==> src/rtl/operand_entry_seq_if.sv <==
// Bundle carrying the key/switch inputs and the capture-register outputs of the operand entry sequencer.
interface operand_entry_seq_if;
    logic        key_n;
    logic [9:0]  sw;
    logic        enable;
    logic [1:0]  select;
    logic [31:0] data_out;
    logic [1:0]  byte_idx;
    logic [1:0]  phase;
    logic        busy;

    modport master (
        output key_n, sw,
        input  enable, select, data_out, byte_idx, phase, busy
    );

    modport slave (
        input  key_n, sw,
        output enable, select, data_out, byte_idx, phase, busy
    );
endinterface

==> src/rtl/operand_entry_seq.sv <==
// Debounces KEY0, assembles two 32-bit operands from switch bytes and strobes them,
// then the ALU result, into the downstream capture register.
module operand_entry_seq #(
    parameter int DEBOUNCE = 16,
    parameter int ALU_LAT  = 2
) (
    input logic                clk,
    input logic                reset,
    operand_entry_seq_if.slave bus
);
    localparam logic [1:0] ENTER_A = 2'd0;
    localparam logic [1:0] ENTER_B = 2'd1;
    localparam logic [1:0] WAIT    = 2'd2;
    localparam logic [1:0] SHOWN   = 2'd3;

    localparam int DW = (DEBOUNCE > 2) ? $clog2(DEBOUNCE) : 1;
    localparam int WW = (ALU_LAT > 1) ? $clog2(ALU_LAT + 1) : 1;
    localparam logic [DW-1:0] DEB_LAST = DW'(DEBOUNCE - 1);
    localparam logic [WW-1:0] LAT_LOAD = WW'(ALU_LAT);

    logic          sync1_q, sync2_q;
    logic          deb_q, deb_d;
    logic [DW-1:0] debCnt_q, debCnt_d;
    logic          press;

    logic [1:0]    state_q, state_d;
    logic [31:0]   shift_q, shift_d;
    logic [1:0]    idx_q, idx_d;
    logic [WW-1:0] wait_q, wait_d;
    logic          enable_q, enable_d;
    logic [1:0]    select_q, select_d;
    logic [31:0]   data_q, data_d;
    logic [31:0]   word;
    logic          abort;
    logic          unused_sw8;

    assign abort      = bus.sw[9];
    assign unused_sw8 = bus.sw[8];

    // Key levels are kept raw (1 = released); the count restarts whenever the synced level agrees again.
    always_comb begin
        deb_d    = deb_q;
        debCnt_d = '0;
        if (sync2_q != deb_q) begin
            if (debCnt_q == DEB_LAST) begin
                deb_d = sync2_q;
            end else begin
                debCnt_d = debCnt_q + DW'(1);
            end
        end
    end

    assign press = deb_q & ~deb_d;

    always_comb begin
        state_d  = state_q;
        shift_d  = shift_q;
        idx_d    = idx_q;
        wait_d   = wait_q;
        enable_d = 1'b0;
        select_d = select_q;
        data_d   = data_q;
        word     = shift_q;
        word[{idx_q, 3'b000} +: 8] = bus.sw[7:0];
        case (state_q)
            ENTER_A, ENTER_B: begin
                if (press && abort) begin
                    state_d = ENTER_A;
                    shift_d = '0;
                    idx_d   = 2'd0;
                end else if (press) begin
                    idx_d = idx_q + 2'd1;
                    if (idx_q == 2'd3) begin
                        data_d   = word;
                        shift_d  = '0;
                        enable_d = 1'b1;
                        if (state_q == ENTER_A) begin
                            select_d = 2'b00;
                            state_d  = ENTER_B;
                        end else begin
                            select_d = 2'b01;
                            state_d  = WAIT;
                            wait_d   = LAT_LOAD;
                        end
                    end else begin
                        shift_d = word;
                    end
                end
            end
            WAIT: begin
                if (wait_q == '0) begin
                    enable_d = 1'b1;
                    select_d = 2'b10;
                    state_d  = SHOWN;
                end else begin
                    wait_d = wait_q - WW'(1);
                end
            end
            default: begin
                // Leaving SHOWN consumes the press without entering a byte; abort lands in the same place.
                if (press) begin
                    state_d = ENTER_A;
                    shift_d = '0;
                    idx_d   = 2'd0;
                end
            end
        endcase
    end

    always_ff @(posedge clk) begin
        if (reset) begin
            sync1_q  <= 1'b1;
            sync2_q  <= 1'b1;
            deb_q    <= 1'b1;
            debCnt_q <= '0;
            state_q  <= ENTER_A;
            shift_q  <= '0;
            idx_q    <= 2'd0;
            wait_q   <= '0;
            enable_q <= 1'b0;
            select_q <= 2'b00;
            data_q   <= '0;
        end else begin
            sync1_q  <= bus.key_n;
            sync2_q  <= sync1_q;
            deb_q    <= deb_d;
            debCnt_q <= debCnt_d;
            state_q  <= state_d;
            shift_q  <= shift_d;
            idx_q    <= idx_d;
            wait_q   <= wait_d;
            enable_q <= enable_d;
            select_q <= select_d;
            data_q   <= data_d;
        end
    end

    assign bus.enable   = enable_q;
    assign bus.select   = select_q;
    assign bus.data_out = data_q;
    assign bus.byte_idx = idx_q;
    assign bus.phase    = state_q;
    assign bus.busy     = (state_q == WAIT);
endmodule

==> src/flat_wrapper.sv <==
// flat-port wrapper written by rule: the top's interface ports become plain ports
module operand_entry_seq_flat 
#(
    parameter int DEBOUNCE = 16,
    parameter int ALU_LAT  = 2
)
  (clk, reset, bus_key_n, bus_sw, bus_enable, bus_select, bus_data_out, bus_byte_idx, bus_phase, bus_busy);
  operand_entry_seq_if bus_i ();
  input logic clk;
  input logic reset;
  input wire logic [$bits(bus_i.key_n)-1:0] bus_key_n;
  input wire logic [$bits(bus_i.sw)-1:0] bus_sw;
  output wire logic [$bits(bus_i.enable)-1:0] bus_enable;
  output wire logic [$bits(bus_i.select)-1:0] bus_select;
  output wire logic [$bits(bus_i.data_out)-1:0] bus_data_out;
  output wire logic [$bits(bus_i.byte_idx)-1:0] bus_byte_idx;
  output wire logic [$bits(bus_i.phase)-1:0] bus_phase;
  output wire logic [$bits(bus_i.busy)-1:0] bus_busy;
  assign bus_i.key_n = bus_key_n;
  assign bus_i.sw = bus_sw;
  assign bus_enable = bus_i.enable;
  assign bus_select = bus_i.select;
  assign bus_data_out = bus_i.data_out;
  assign bus_byte_idx = bus_i.byte_idx;
  assign bus_phase = bus_i.phase;
  assign bus_busy = bus_i.busy;
  operand_entry_seq #(.DEBOUNCE(DEBOUNCE), .ALU_LAT(ALU_LAT)) u_core (.clk(clk), .reset(reset), .bus(bus_i));
endmodule
==> config.mk <==
export PLATFORM = asap7
export DESIGN_NAME = operand_entry_seq_flat
export DESIGN_NICKNAME = d
export VERILOG_FILES = /design/src/rtl/operand_entry_seq_if.sv /design/src/rtl/operand_entry_seq.sv /design/src/flat_wrapper.sv
export SDC_FILE = /design/constraint.sdc
export NUM_CORES = 1
export LEC_CHECK = 0
export BUFFER_PORTS_ARGS = -buffer_cell BUFx2_ASAP7_75t_R
export CAP_MARGIN = 10
export CORE_MARGIN = 1
export CORE_UTILIZATION = 50
export CORNER = BC
export CTS_CLUSTER_SIZE = 30
export DETAILED_ROUTE_END_ITERATION = 10
export PLACE_DENSITY = 0.77
export RECOVER_POWER = 25
export SLEW_MARGIN = 15
export SYNTH_ARGS = -nofsm -noshare
export SYNTH_HDL_FRONTEND = slang
export SYNTH_SLANG_ARGS = --single-unit
==> constraint.sdc <==
# times in ps, capacitances in fF
create_clock -name clk -period 220 [get_ports clk]
set_input_delay 11 -clock clk [delete_from_list [all_inputs] [get_ports clk]]
set_output_delay 11 -clock clk [all_outputs]
set_load 1 [all_outputs]
==> results_dict.tcl <==
set metrics [dict create \
    synth_top_area_share_pct 48.1 \
    rows 34 \
    hpwlAfterDp_um 548 \
    slew_headroom_pct 71.4 \
    grt_max_degree 37 \
    hold_path_class "in -> reg" \
    setup_violations 0 \
    slew_violations 0 \
    power.internal_w 0.000587 \
    p_leak_nw 32.8 \
    tns_ps 0 \
    io_pins 53 \
    start_util_pct 51.1 \
    cp.arrival_ps 247 \
    rsz0062_at_grt "no" \
    power.density_nw_per_um2 15700 \
    final_hold_viol_count 0 \
    drc_errors 0 \
    drtIter0Drc 101 \
    start_kind "flop" \
    critPathRequiredTime_ps 260 \
    dr.pass1.iters 4 \
    total_power_w 0.000812 \
    ir_drop_mv 3.97 \
    numCtsBuffers 9 \
    final_layout_size_suffix_gt1_share_pct 41.9 \
    switching_power_w 0.000225 \
    ys_ff_latch 72 \
    place_area_um2 48.6 \
    core_area_um2 85.3 \
    worst_path_max_delay_cell "DFFHQNx1" \
    synthCells 322 \
    vias 2971 \
    tightest_slew_ps 91.5 \
    fin_area_um2 51.8 \
    gp_congestion 0.537 \
    grtUsageTotal_pct 7.93 \
    synth_area_um2 43.6 \
    root_buffer "BUFx2" \
    fin_hold_ws_ps 0.935 \
    postRouteAntennaNets 0 \
    clkPwrFrac_pct 35.3 \
    grt_pass1_wl_mm 1.28 \
    crit_family "simple AND/OR/NAND/NOR gates" \
    n_antenna_cell 0 \
    fin_crit_ps 207 \
    skew_ps 3.86 \
    die-area_um2 129 \
    path_clk_slew_ps 30 \
    crit_fanout 8 \
    areaGrowthSynthToFinish_pct 18.7 \
    yosys.area.top_type "DFFHQNx1" \
    crit_chain "OR4x1, OR3x1, BUFx3, OR5x1, AOI21x1, BUFx2" \
    cap_violations 0 \
    synthTopCellsByArea "DFFHQNx1 (48%), AO22x2 (8.0%), INVx1 (7.7%), OA211x2 (7.5%), OR3x1 (6.0%)" \
    cp-end-kind "flop" \
    avgRoutedWirePerCell_um 1.66 \
    grt_overflow_total 0 \
    synth.distinct_cells 26 \
    dieHeight_um 11.3 \
    outcome "complete, no violations" \
    crit_buf_inv 2 \
    seqPwrFrac_pct 60.5 \
    syn_avg_cell_area_um2 0.135 \
    htree_levels 3 \
    p_sw_share_pct 27.7 \
    fin_crit_sh_pct 94.3 \
    syn_nets 335 \
    crit_type "reg -> reg" \
    via_per_inst 6.31 \
    cts.sinks 72 \
    comb_power_share_pct 4.3 \
    rrSetupSlack_ps 13 \
    ys_warn_count 1 \
    insertion_delay_ps 48 \
    nNetsFinal 411 \
    port_buffers 51 \
    slowest_delay_ps 44 \
    drt-total-wl_um 781 \
    grt_pass1_vias 2894 \
    cts_buffer_depth 2 \
    fmax_mhz 4820 \
    seq_area_frac_synth_pct 48.1 \
    cts_tree "built" \
    dieWidth_um 11.3 \
]
## worst reg2reg max path: cells and delay by family (launching register included)
kind                   cells  stage delay (ps)
buffers and inverters      2               39
DFF                        1               44
AOI/OAI and AO/OA          1                9
and+or+nand+nor            3              108
## sequential cells by signal (all words and copies together), names as in the netlist
name                 flops
u_core.deb_q             1
u_core.sync1_q           1
u_core.debCnt_q          4
u_core.sync2_q           1
u_core.bus.select        2
u_core.wait_q            2
u_core.bus.data_out     32
u_core.bus.byte_idx      2
u_core.shift_q          24
u_core.bus.phase         2
u_core.bus.enable        1
## stage by stage
step | setup slack (ps) | util [%] | std cells
floorplan | 7.60 | - | 322
global placement | 13.4 | 57.0 | 433
detailed placement | 13.7 | 57.0 | 433
CTS | 14.0 | 60.7 | 471
global route | 7.38 | 60.7 | 471
finish | 12.5 | 60.7 | 471
## power by group through the flow
stage	Clock [W]	Sequential, W	Combinational [W]
5_1_grt	0.000303	0.000491	0.0000360
4_1_cts	0.000289	0.000491	0.0000349
3_5_place_dp	0	0.000511	0.0000263
6_report	0.000286	0.000491	0.0000346
2_1_floorplan	0	0.000511	0.0000164
3_3_place_gp	0	0.000511	0.0000261
## routing by layer
metal	global-route usage (%)	share of wire [%]	wire length, um	vias to the layer above
M1	-	-	-	1235
M2	17.5	38	293	1552
M3	15.6	48	375	146
M4	3.08	11	85	38
M5	2.70	3.3	26	0
M6	0	0	0	0
M7	0	0	0	-
## cell families after synthesis
family,count (synthesis),synth area share [%]
simple gates,70,16.0
compound gates,79,22.9
flops,72,48.1
xor+xnor,2,0.736
buf+inv,99,12.2
## area by class of cell
type | count | area [um2]
fillers | 446 | 33.5
flip-flops and latches | 72 | 21.0
multi-input cells | 151 | 17.3
repair buffers | 87 | 6.58
inverters | 77 | 3.37
well taps | 68 | 1.98
clock inverters | 7 | 0.889
clock buffers | 9 | 0.656
## cells in the final DEF, fill, tap and decap left out, types with 2 or more instances in the layout
cell type and instances:
AND2x2 2, AND3x1 9, AND5x2 3, AO21x1 8, AO221x1 8, AO22x2 24, AOI21x1 4, BUFx2 84
BUFx3 11, DFFHQNx1 72, INVx1 77, INVx3 3, INVx5 2, NAND2x1 5, NOR2x1 9, OA211x2 28
OA21x2 2, OAI21x1 4, OR2x2 4, OR3x1 30, OR4x1 2, OR5x1 3, XOR2x2 2
## synth_stat cells (all sizes together)
master  number
OR5          3
AND3         9
AND4         1
NOR3         1
AOI221       1
NOR2        10
AOI21        4
OR4          2
NAND2        5
BUF         22
XOR2         2
DFFHQN      72
OA21         2
OR3         30
OR2          4
AO221        8
AO22        24
OAI21        4
AO21         8
OA211       28
AND2         2
AND5         3
INV         77
## final timing paths
path | startpoint | to | cells after the start
max | u_core.debCnt_q[3] | u_core.bus.phase[1] | 6
min | bus_sw[5] | u_core.bus.data_out[29] | 5
max reg2reg | u_core.debCnt_q[3] | u_core.bus.phase[1] | 6
min reg2reg | u_core.sync1_q | u_core.sync2_q | 1
## repair_timing
action	4_1_cts	5_1_grt
endpoints found under the setup margin	0	0
hold buffers	22	0
setup buffers	0	0
gates resized for setup	0	0
endpoints found under the hold margin	39	0
(Power assumes the default switching activity.)
